### config.mk
export PLATFORM = asap7
export DESIGN_NAME = reaction_timer_fsm
export DESIGN_NICKNAME = d
export VERILOG_FILES = /design/src/rtl/reaction_timer_fsm.sv
export SDC_FILE = /design/constraint.sdc
export NUM_CORES = 1
export LEC_CHECK = 0
export ABC_AREA = 1
export BUFFER_PORTS_ARGS = -buffer_cell BUFx2_ASAP7_75t_R
export CAP_MARGIN = 0
export CORE_MARGIN = 1.2
export CORE_UTILIZATION = 65
export CORNER = BC
export CTS_CLUSTER_SIZE = 24
export DETAILED_ROUTE_END_ITERATION = 7
export PLACE_DENSITY = 0.9
export SETUP_SLACK_MARGIN = 15.0
export SYNTH_ARGS = -nofsm -noshare
export SYNTH_HDL_FRONTEND = slang
export SYNTH_SLANG_ARGS = --single-unit
### constraint.sdc
# times in ps, capacitances in fF
create_clock -name clk -period 302 [get_ports clk]
set_input_delay 30.2 -clock clk [delete_from_list [all_inputs] [get_ports clk]]
set_output_delay 30.2 -clock clk [all_outputs]
set_load 0.5 [all_outputs]
### src/rtl/reaction_timer_fsm.sv
// Reaction timer: pseudo-random wait from q_delay, then measures user reaction time in ms.
// Optional best-time tracking is built when the BEST_TIME_EN macro is defined.
`timescale 1ns/1ps

module reaction_timer_fsm #(
    parameter int unsigned TICK_DIV     = 100_000,
    parameter int unsigned MIN_DELAY_MS = 1000,
    parameter int unsigned TIMEOUT_MS   = 9999
) (
    input  logic        clk,
    input  logic        rst,
    input  logic        start,
    input  logic        react,
    input  logic [13:0] q_delay,
    output logic        stim_led,
    output logic        busy,
    output logic [13:0] result_ms,
    output logic        result_valid,
    output logic        early,
    output logic        timeout,
    output logic [13:0] best_ms
);

    localparam int unsigned   PW        = (TICK_DIV > 1) ? $clog2(TICK_DIV) : 1;
    localparam logic [PW-1:0] PRESC_MAX = PW'(TICK_DIV - 1);
    localparam logic [13:0]   MIN_DELAY = 14'(MIN_DELAY_MS);
    localparam logic [13:0]   TIMEOUT   = 14'(TIMEOUT_MS);

    typedef enum logic [1:0] {
        S_IDLE,
        S_WAIT,
        S_REACT
    } state_t;

    state_t        state_q;
    logic [PW-1:0] presc_q;
    logic [13:0]   wait_q;
    logic [13:0]   cnt_q;
    logic [13:0]   result_q;
    logic          stim_q;
    logic          busy_q;
    logic          valid_q;
    logic          early_q;
    logic          timeout_q;
    logic          tick;

    // Only the low 12 bits of the delay counter form the random part of the wait.
    logic unused_q_delay_hi;
    assign unused_q_delay_hi = ^q_delay[13:12];

    assign tick = (presc_q == PRESC_MAX);

    // NOTE: every register here is assigned with <= so all updates see pre-edge values.
    always_ff @(posedge clk or negedge rst) begin
        if (!rst) begin
            state_q   <= S_IDLE;
            presc_q   <= '0;
            wait_q    <= '0;
            cnt_q     <= '0;
            result_q  <= '0;
            stim_q    <= 1'b0;
            busy_q    <= 1'b0;
            valid_q   <= 1'b0;
            early_q   <= 1'b0;
            timeout_q <= 1'b0;
        end else begin
            valid_q <= 1'b0;
            presc_q <= tick ? '0 : presc_q + 1'b1;
            case (state_q)
                S_IDLE: begin
                    presc_q <= '0;
                    if (start) begin
                        wait_q    <= MIN_DELAY + {2'b00, q_delay[11:0]};
                        early_q   <= 1'b0;
                        timeout_q <= 1'b0;
                        busy_q    <= 1'b1;
                        state_q   <= S_WAIT;
                    end
                end
                S_WAIT: begin
                    // A reaction beats a wait expiry landing in the same cycle.
                    if (react) begin
                        early_q <= 1'b1;
                        busy_q  <= 1'b0;
                        presc_q <= '0;
                        state_q <= S_IDLE;
                    end else if (tick) begin
                        if (wait_q <= 14'd1) begin
                            stim_q  <= 1'b1;
                            cnt_q   <= '0;
                            presc_q <= '0;
                            state_q <= S_REACT;
                        end else begin
                            wait_q <= wait_q - 14'd1;
                        end
                    end
                end
                S_REACT: begin
                    if (react) begin
                        result_q <= cnt_q;
                        valid_q  <= 1'b1;
                        stim_q   <= 1'b0;
                        busy_q   <= 1'b0;
                        presc_q  <= '0;
                        state_q  <= S_IDLE;
                    end else if (tick) begin
                        if (cnt_q >= TIMEOUT - 14'd1) begin
                            cnt_q     <= TIMEOUT;
                            result_q  <= TIMEOUT;
                            timeout_q <= 1'b1;
                            stim_q    <= 1'b0;
                            busy_q    <= 1'b0;
                            presc_q   <= '0;
                            state_q   <= S_IDLE;
                        end else begin
                            cnt_q <= cnt_q + 14'd1;
                        end
                    end
                end
                default: begin
                    stim_q  <= 1'b0;
                    busy_q  <= 1'b0;
                    presc_q <= '0;
                    state_q <= S_IDLE;
                end
            endcase
        end
    end

    assign stim_led     = stim_q;
    assign busy         = busy_q;
    assign result_ms    = result_q;
    assign result_valid = valid_q;
    assign early        = early_q;
    assign timeout      = timeout_q;

`ifdef BEST_TIME_EN
    logic [13:0] best_q;

    // Tracks the same event that raises result_valid, so early/timeout never touch it.
    always_ff @(posedge clk or negedge rst) begin
        if (!rst) begin
            best_q <= 14'h3FFF;
        end else if (state_q == S_REACT && react && cnt_q < best_q) begin
            best_q <= cnt_q;
        end
    end

    assign best_ms = best_q;
`else
    assign best_ms = 14'h3FFF;
`endif

endmodule

==> flow_metrics.py, run 1 <==
metrics = {
    "synth": {
        "syn_area_um2": 67.8,
        "ys_seq_area_share_pct": 36.9,
        "yosys-top-cells-count": "INVx1 (75), DFFASRHQNx1 (66), NAND2x1 (64), NOR2x1 (53), OAI21x1 (50)",
        "yosysWarnings": 1,
        "async_flop_share_pct": 100,
        "ys_ff_latch": 66,
        "synthFlopType": "DFFASRHQNx1",
        "synth_area_leaders": "DFFASRHQNx1 (37%), OAI21x1 (8.6%), NAND2x1 (8.3%)",
        "avgSynthCellArea_um2": 0.132,
        "syn_inst": 513,
        "synth_top_area_share_pct": 36.9,
        "yosysMostFrequentCell": "INVx1",
        "synth_top_area_cell": "DFFASRHQNx1",
        "synth_cell_type_count": 33,
    },
    "sta": {
        "rsz0062_at_grt": "false",
        "timing.hold.ws_ps": 8.80,
        "final-max-slew-violation-count": 0,
        "final_hold_viol_count": 0,
        "setup_tns_ps": 0,
        "finalCriticalPeriod_ps": 250,
        "worst_pin_slew_ps": 215,
        "max_clock_freq_mhz": 4000,
        "setup_violations": 0,
        "final.setup_skew_ps": 4.07,
        "finalCritPeriodShare_pct": 82.9,
        "slew_headroom_pct": 32.7,
    },
    "power": {
        "p_per_area_mw_per_mm2": 19800,
        "ir_worst_vdd_mv": 10.3,
        "power_w": 0.00149,
        "p_leak_nw": 36.7,
    },
    "layout": {
        "num-nets-final": 630,
        "area_growth_pct": 11.1,
        "antennaDiodeCount": 0,
        "instances_no_fill": 691,
        "drive_gt1_share_pct": 19.6,
    },
    "global_routing": {
        "grt_max_degree": 67,
        "grt_pass1_vias": 4327,
        "grt_pass1_wl_um": 1960,
        "globalRouteTotalUtil_pct": 9.16,
        "grt-ovfl-total": 0,
    },
    "clock_tree": {
        "path_clk_slew_ps": 25,
        "cts_setup_buffers": 0,
        "cts.sinks": 66,
        "clock_path_buffers": 2,
        "htree_levels": 3,
        "cts_made_buffers": 9,
        "insertion_delay_ps": 47,
        "tritoncts": "done",
        "post_cts_resized": 0,
        "cts-root-buf": "BUFx2",
        "cts_hold_buffers": 1,
    },
    "die": {
        "core_um2": 101,
        "initial_utilization_pct": 66.9,
        "dieArea_um2": 159,
        "boundaryPins": 51,
        "rows": 37,
        "die_x_um": 12.6,
        "die_y_um": 12.6,
    },
    "setup_path": {
        "worstSetupPathType": "reg2reg",
        "worstPathCellList": "AND2x2 > NAND2x1 > NOR2x1 > NAND2x2 > AOI21x1 > AOI21x1 > NOR2x1 > AOI21x1",
        "critPathMaxStageDelay_ps": 62,
        "crit_buf_inv": 0,
        "crit_path_top_delay_cell": "DFFASRHQNx1",
        "crit_fanout": 14,
        "start_kind": "flop",
        "worstPathRequired_ps": 335,
        "setup.worst_path.end_class": "flop",
        "crit_path_frequent_cell": "AOI21x1",
        "critPathTopFamily": "simple AND/OR/NAND/NOR gates",
        "crit_arrival_ps": 284,
    },
    "run": {
        "cap_violations": 0,
    },
    "drt": {
        "drt-total-wl_um": 1140,
        "drcViolationCount": 0,
        "drtAntennaViolNets": 0,
        "drt_pass1_iterations": 4,
        "num_vias": 4462,
        "drtIter0Drc": 161,
        "wire_per_inst_um": 1.65,
        "vias_per_cell": 6.46,
    },
    "placed_design": {
        "hpwl_um": 866,
        "portBuffers": 34,
        "place_inst": 674,
        "gp_congestion": 0.556,
    },
    "min_path": {
        "hp-class": "in2reg",
    },
    "outcome": {
        "run_status": "finished clean",
    },
}
[layer usage]
layer / routed length, um / vias to the layer above / track usage [%] / share of wire (%)
M1: - / 1747 / - / -
M2: 433 / 2416 / 21.5 / 38
M3: 570 / 260 / 18.2 / 50
M4: 97 / 39 / 2.23 / 8.5
M5: 36 / 0 / 2.93 / 3.2
M6: 0 / 0 / 0 / 0
M7: 0 / - / 0 / 0
[through the flow]
stage	cell area, um2	util [%]	setup WS (ps)
floorplan	71.3	-	92.2
global placement	73.4	72.4	63.3
detailed placement	73.4	72.4	60.2
CTS	75.3	74.3	55.1
global route	75.3	74.3	46.0
finish	75.3	74.3	51.7
[worst register-to-register path, delay by kind of cell, from the launching register on]
kind / cells / stage delay [ps]
DFF: 1 / 62
AOI/OAI and AO/OA: 3 / 84
and+or+nand+nor: 5 / 92
[flip-flops by register name (all words and copies together), names as in the netlist]
signal	cells
result_ms	14
early	1
presc_q	17
result_valid	1
stim_led	1
busy	1
timeout	1
cnt_q	14
wait_q	14
state_q	2
[path summary, 6_finish.rpt]
| check | startpoint | to | slack [ps] | cells after the start |
|---|---|---|---|---|
| worst min register to register | result_ms[5] | result_ms[5] | 38 | 1 |
| worst max register to register | wait_q[1] | wait_q[11] | 52 | 8 |
| worst min-delay path | q_delay[3] | wait_q[3] | 9 | 3 |
| min in group asynchronous | rst | wait_q[2] | 26 | 1 |
| max in group asynchronous | rst | presc_q[11] | 235 | 1 |
| worst max-delay path | wait_q[1] | wait_q[11] | 52 | 8 |
[power by group]
group | switching, W | internal, W | leakage (nW) | total (W)
sequential | 0.0000926 | 0.000373 | 7.20 | 0.000465
clock | 0.000123 | 0.000140 | 1.49 | 0.000263
combinational | 0.000462 | 0.000298 | 28.0 | 0.000760
total | 0.000678 | 0.000810 | 36.7 | 0.00149
[cells by family (layout without fill, tap and decap cells)]
kind of cell / Yosys count / count (layout) / share of synthesized area [%]
other cells: 1 / 80 / 0.0645
buf+inv: 110 / 135 / 9.55
compound gates: 113 / 113 / 19.1
simple gates: 209 / 209 / 31.1
flops: 66 / 66 / 36.9
xor+xnor: 14 / 14 / 3.31
[cells in the final DEF, fill, tap and decap left out]
cell type | netlist | final
OAI22x1 | 11 | 11
INVx4 | 0 | 1
NAND3x1 | 15 | 15
INVx1 | 75 | 75
OR4x1 | 5 | 5
BUFx12 | 0 | 3
OA21x2 | 9 | 9
NOR3x1 | 5 | 5
BUFx8 | 0 | 2
AO32x1 | 1 | 1
AND4x1 | 8 | 8
XNOR2x2 | 2 | 2
INVx2 | 2 | 2
DFFASRHQNx1 | 66 | 66
AO22x1 | 2 | 2
NAND3x2 | 1 | 1
BUFx2 | 19 | 44
INVx3 | 2 | 3
AND4x2 | 1 | 1
OR2x2 | 4 | 4
OAI21x1 | 50 | 50
XOR2x2 | 12 | 12
AOI21x1 | 22 | 22
AND2x2 | 16 | 16
AND3x1 | 21 | 21
TIEHIx1 | 1 | 80
NAND2x1 | 64 | 64
NOR2x1 | 53 | 53
AOI22x1 | 1 | 1
NOR2x2 | 11 | 11
NAND2x2 | 5 | 5
AO21x1 | 17 | 17
BUFx3 | 5 | 5
[area by class of cell]
class                           instances  area [um2]
Sequential cell                        66        25.0
Multi-Input combinational cell        336        36.3
Tie cell                               80        3.50
Inverter                               79        3.54
Timing Repair Buffer                   40        2.99
Clock buffer                           14        1.71
Tap cell                               74        2.16
Clock inverter                          2       0.160
Fill cell                             526        26.1
Power figures use the tool's default switching activity.
==> inputs of run 2 (changes only) <==
- CORE_UTILIZATION: 65 -> 54
- PLACE_DENSITY: 0.9 -> 0.8
- clock period: 302 -> 213 ps (I/O delays scaled with it)
==> run 2 against run 1 <==
- non-clock buffer count up 88
- design area up 12%
- via count grew 11%
- largest cell class unchanged
==> flow_metrics.py, run 2 (synthesis results as in run 1) <==
metrics = {
    "sta": {
        "final-max-slew-violation-count": 0,
        "finalCriticalPeriod_ps": 197,
        "final.setup_skew_ps": 2.82,
        "fin_ws_ps": 16.0,
        "slew_headroom_pct": 79.9,
        "finalCritPeriodShare_pct": 92.5,
        "max_clock_freq_mhz": 5080,
        "worst_pin_slew_ps": 64.2,
        "rsz0062_at_grt": "true",
        "setup_violations": 0,
        "final_hold_viol_count": 0,
        "setup_tns_ps": 0,
    },
    "run": {
        "cap_violations": 0,
    },
    "power": {
        "p_leak_nw": 47.6,
        "power_w": 0.00240,
        "p_seq_share_pct": 25.3,
        "combinationalPowerShare_pct": 59.3,
        "ir_worst_vdd_mv": 23.2,
        "p_per_area_mw_per_mm2": 28600,
        "pwr-share-clk_pct": 15.3,
        "p_int_w": 0.00136,
        "p_switching_w": 0.00104,
        "switching_share_pct": 43.4,
    },
    "clock_tree": {
        "clock_path_buffers": 2,
        "cts.sinks": 66,
        "cts-root-buf": "BUFx4",
        "cts_made_buffers": 9,
        "insertion_delay_ps": 47,
        "path_clk_slew_ps": 16,
        "tritoncts": "done",
        "htree_levels": 3,
    },
    "global_routing": {
        "globalRouteTotalUtil_pct": 8.65,
        "grt_pass1_wl_um": 2090,
        "grt_pass1_vias": 4688,
        "grt-ovfl-total": 0,
        "grt_max_degree": 32,
    },
    "outcome": {
        "run_status": "finished clean",
    },
    "layout": {
        "final_cell_mix": "BUFx3 (81), TIEHIx1 (80), INVx1 (70)",
        "regMostFlops": "presc_q",
        "design_area_um2": 84.1,
        "drive_gt1_share_pct": 31.3,
        "num-nets-final": 720,
        "largest_reg_flops": 17,
        "final_common_cell": "BUFx3",
        "area_growth_pct": 24.0,
        "antennaDiodeCount": 0,
    },
    "placed_design": {
        "hpwl_um": 970,
        "dp_slack_ps": 11.1,
        "gp_congestion": 0.518,
        "dpl_cell_area_um2": 79.2,
        "portBuffers": 34,
    },
    "drt": {
        "num_vias": 4952,
        "drtIter0Drc": 88,
        "wire_per_inst_um": 1.62,
        "drt_pass1_iterations": 3,
        "vias_per_cell": 6.30,
        "drt-total-wl_um": 1280,
        "drcViolationCount": 0,
        "drtAntennaViolNets": 0,
    },
    "setup_path": {
        "setup.worst_path.end_class": "flop",
        "critPathMaxStageDelay_ps": 50,
        "worstPathCellList": "INVx1 > AND2x2 > AOI21x1 > BUFx3 > NAND3x1 > NAND2x1 > OAI21x1 > NAND2x1",
        "crit_path_frequent_cell": "NAND2x1",
        "worstPathRequired_ps": 246,
        "crit_arrival_ps": 230,
        "crit_fanout": 3,
        "start_kind": "flop",
        "r2r_start": "cnt_q[13]",
        "worstSetupPathType": "reg2reg",
        "crit_path_top_delay_cell": "DFFASRHQNx1",
        "crit_path_start": "cnt_q[13]",
    },
    "die": {
        "initial_utilization_pct": 56.4,
        "die_y_um": 13.6,
        "die_x_um": 13.6,
        "core_um2": 120,
        "rows": 40,
        "boundaryPins": 51,
        "dieArea_um2": 185,
    },
    "min_path": {
        "hp-class": "in2async",
    },
}
==> run 2: changes by cell type in the layout (fill, tap and decap cells not counted), moves of 2 or more <==
| cell | previous run | this run |
|---|---|---|
| BUFx3 | 5 | 81 |
| BUFx4 | 0 | 9 |
| BUFx6f | 0 | 6 |
| NAND2x2 | 5 | 11 |
| INVx1 | 75 | 70 |
| INVx2 | 2 | 7 |
| NAND2x1 | 64 | 60 |
| BUFx12 | 3 | 1 |
| BUFx2 | 44 | 42 |
==> run 2: through the flow <==
step	instances	hold WS (ps)	utilization [%]
final	786	1.57	70.0
after global routing	786	1.57	70.0
after CTS	767	0.421	68.5
after detailed placement	737	30.6	65.9
after global placement	737	30.4	65.9
after floorplan	592	4.40	-
==> run 2: worst max-delay path, delay by kind of cell, from the launching register on <==
family | cells | cell delay (ps)
AOI/OAI and AO/OA | 2 | 28
and+or+nand+nor | 4 | 63
buffers and inverters | 2 | 39
DFF | 1 | 50
==> run 2: layout make-up <==
cell class,count,area (um2)
Clock buffer,14,1.75
Clock inverter,1,0.0729
Fill cell,581,36.0
Inverter,79,3.62
Multi-Input combinational cell,338,36.9
Sequential cell,66,25.0
Tap cell,80,2.33
Tie cell,80,3.50
Timing Repair Buffer,128,10.9
==> run 2: timing repair <==
action                     4_1_cts  5_1_grt
hold buffers                     5        1
hold endpoints to repair        21        1
setup endpoints to repair       25       42
gates cloned                     0        3
setup buffers                   10       15
gates resized for setup          3        5
pin swaps                        2       12
==> run 2: path summary, 6_finish.rpt <==
| kind | to | cells after the start | slack (ps) |
|---|---|---|---|
| max | stim_led | 8 | 16 |
| min reg2reg | result_ms[4] | 1 | 37 |
| min | result_ms[5] | 3 | 2 |
| max in group asynchronous | presc_q[7] | 3 | 186 |
| min in group clk | wait_q[12] | 4 | 4 |
| max reg2reg | stim_led | 8 | 16 |
==> run 2: layer usage <==
metal / GRT usage, % / vias to the layer above / wire, um
M5: 2.01 / 0 / 34
M1: - / 1928 / -
M7: 0 / - / 0
M3: 18.0 / 290 / 653
M6: 0 / 0 / 0
M4: 3.04 / 37 / 132
M2: 19.2 / 2697 / 455
==> run 2: power groups by stage <==
stage | registers [W] | logic [W] | clock network, W
6_report | 0.000609 | 0.00143 | 0.000368
5_1_grt | 0.000615 | 0.00149 | 0.000385
4_1_cts | 0.000609 | 0.00136 | 0.000370
3_5_place_dp | 0.000624 | 0.00128 | 0
3_3_place_gp | 0.000621 | 0.00127 | 0
2_1_floorplan | 0.000633 | 0.00101 | 0
==> inputs of run 3 (changes only) <==
- BUFFER_PORTS_ARGS: -buffer_cell BUFx2_ASAP7_75t_R -> default
- CORE_UTILIZATION: 54 -> 58
- DONT_BUFFER_PORTS: default -> 1
- PLACE_DENSITY: 0.8 -> 0.81
==> run 3 against run 2 <==
- worst setup slack got worse by 2.1 ps
- critical path depth increased by 2
- power decreased by 1.2%
- combinational power about the same
- global-route usage increased by 0.16 points
- highest routed layer unchanged
- clock skew increased by 0.070 ps
- sequential cell count unchanged
- clock power decreased by 2%
- final cell count decreased by 2.4%
- largest cell class unchanged
- via count decreased by 0.83%
- core utilization increased by 4.0 points
- sequential share of layout area increased by 0.14 points
==> flow_metrics.py, run 3 (synthesis results as in run 1) <==
metrics = {
    "layout": {
        "antennaDiodeCount": 0,
        "area_growth_pct": 23.5,
        "final_common_cell": "BUFx3",
        "largest_reg_flops": 17,
        "final_cell_mix": "BUFx3 (87), TIEHIx1 (80), INVx1 (71)",
        "regMostFlops": "presc_q",
        "drive_gt1_share_pct": 31.1,
        "num-nets-final": 702,
        "instances_no_fill": 767,
    },
    "drt": {
        "drt-total-wl_um": 1330,
        "drt_pass1_iterations": 3,
        "drcViolationCount": 0,
        "drtIter0Drc": 115,
        "num_vias": 4911,
        "drtAntennaViolNets": 0,
        "wire_per_inst_um": 1.73,
        "vias_per_cell": 6.40,
    },
    "setup_path": {
        "reg2reg_to": "wait_q[13]",
        "reg2reg_slack_ps": 14,
        "worstPathRequired_ps": 246,
        "critPathMaxStageDelay_ps": 48,
        "crit_arrival_ps": 232,
        "setup.worst_path.end_class": "flop",
        "r2r_start": "presc_q[8]",
        "crit_end": "wait_q[13]",
        "crit_path_start": "presc_q[8]",
        "crit_fanout": 5,
        "reg2regPathDepth": 10,
        "worstPathCellList": "NAND2x1 > NOR2x1 > NAND2x1 > INVx1 > NAND2x1 > OAI21x1 > BUFx3 > NAND2x2 > NAND2x1 > OAI21x1",
        "start_kind": "flop",
        "worstSetupPathType": "reg2reg",
        "crit_path_frequent_cell": "NAND2x1",
        "crit_path_top_delay_cell": "DFFASRHQNx1",
    },
    "sta": {
        "finalCriticalPeriod_ps": 199,
        "final.setup_skew_ps": 2.89,
        "slew_headroom_pct": 32.4,
        "worst_pin_slew_ps": 216,
        "fin_ws_ps": 13.9,
        "final-max-slew-violation-count": 0,
        "max_clock_freq_mhz": 5020,
        "setup_tns_ps": 0,
        "rsz0062_at_grt": "true",
        "finalCritPeriodShare_pct": 93.5,
        "setup_violations": 0,
        "final_hold_viol_count": 0,
    },
    "global_routing": {
        "m2_usage_pct": 19.8,
        "grt_pass1_wl_um": 2060,
        "grt_pass1_vias": 4489,
        "grt-ovfl-total": 0,
        "top_usage_layer": "M2",
        "m3_usage_pct": 17.8,
        "grt_max_degree": 67,
        "use_m4_pct": 2.84,
        "globalRouteTotalUtil_pct": 8.81,
    },
    "placed_design": {
        "hpwl_um": 919,
        "portBuffers": 0,
        "place_inst": 692,
        "gp_congestion": 0.552,
        "dp_slack_ps": 7.22,
    },
    "run": {
        "cap_violations": 0,
    },
    "die": {
        "dieArea_um2": 175,
        "die_x_um": 13.2,
        "boundaryPins": 51,
        "initial_utilization_pct": 59.9,
        "core_um2": 113,
        "die_y_um": 13.2,
        "rows": 39,
    },
    "power": {
        "p_int_w": 0.00131,
        "p_seq_share_pct": 25.8,
        "p_switching_w": 0.00106,
        "p_per_area_mw_per_mm2": 28300,
        "power_w": 0.00237,
        "switching_share_pct": 44.7,
        "pwr-share-clk_pct": 15.1,
        "combinationalPowerShare_pct": 59.1,
        "ir_worst_vdd_mv": 19.5,
        "p_leak_nw": 48.4,
    },
    "clock_tree": {
        "htree_levels": 3,
        "clock_path_buffers": 2,
        "cts_made_buffers": 9,
        "cts.sinks": 66,
        "path_clk_slew_ps": 16,
        "insertion_delay_ps": 46,
        "cts-root-buf": "BUFx4",
        "tritoncts": "done",
    },
    "min_path": {
        "hp-start": "q_delay[8]",
        "hp-class": "in2reg",
    },
    "outcome": {
        "run_status": "finished clean",
    },
}
## run 3: area by class of cell
type / count / area [um2]
clock inverters: 1 / 0.0729
tie cells: 80 / 3.50
inverters: 79 / 3.60
fillers: 525 / 29.4
repair buffers: 110 / 9.87
flip-flops and latches: 66 / 25.0
clock buffers: 15 / 1.72
well taps: 78 / 2.27
multi-input cells: 338 / 37.7
## run 3: power by group through the flow
stage               Combinational, W  Sequential (W)  Clock, W
global route                 0.00146        0.000619  0.000375
CTS                          0.00128        0.000616  0.000360
global placement             0.00117        0.000623         0
floorplan                    0.00101        0.000633         0
finish                       0.00140        0.000612  0.000359
detailed placement           0.00119        0.000625         0
## run 3: repair_timing
| action | in CTS | in global routing |
|---|---|---|
| pin swaps | 9 | 26 |
| cloned | 1 | 3 |
| setup buffers | 12 | 28 |
| hold buffers | 12 | 3 |
| hold endpoints to repair | 85 | 3 |
| resized for setup | 4 | 20 |
| setup endpoints to repair | 43 | 47 |
## run 3: per-stage QoR
| step | hold slack, ps | util (%) | area [um2] |
|---|---|---|---|
| after CTS | 0.183 | 70.6 | 79.9 |
| final | 1.73 | 74.0 | 83.7 |
| after global routing | 0.189 | 74.0 | 83.7 |
| after detailed placement | 5.87 | 66.9 | 75.7 |
| after global placement | 7.71 | 66.9 | 75.7 |
| after floorplan | 4.40 | - | 71.6 |
## run 3: worst max-delay path, delay by kind of cell (launching register included)
| kind | cells | cell delay [ps] |
|---|---|---|
| and+or+nand+nor | 6 | 82 |
| buffers and inverters | 2 | 31 |
| DFF | 1 | 48 |
| AOI/OAI and AO/OA | 2 | 22 |
## run 3: routing by layer
layer	wire (um)	share of wire (%)	vias up
M4	144	11	38
M5	43	3.2	0
M2	472	36	2673
M3	667	50	309
M6	0	0	0
M7	0	0	-
M1	-	-	1891
## run 3: worst min path at each step
| stage | to | slack [ps] | cells past startpoint |
|---|---|---|---|
| 2_1_floorplan | busy | 4 | 0 |
| 4_1_cts | wait_q[7] | 0.2 | 3 |
| 3_3_place_gp | result_ms[5] | 8 | 0 |
| 3_5_place_dp | result_ms[4] | 6 | 0 |
| 5_1_grt | wait_q[10] | 0.2 | 3 |
| 6_report | wait_q[10] | 2 | 3 |
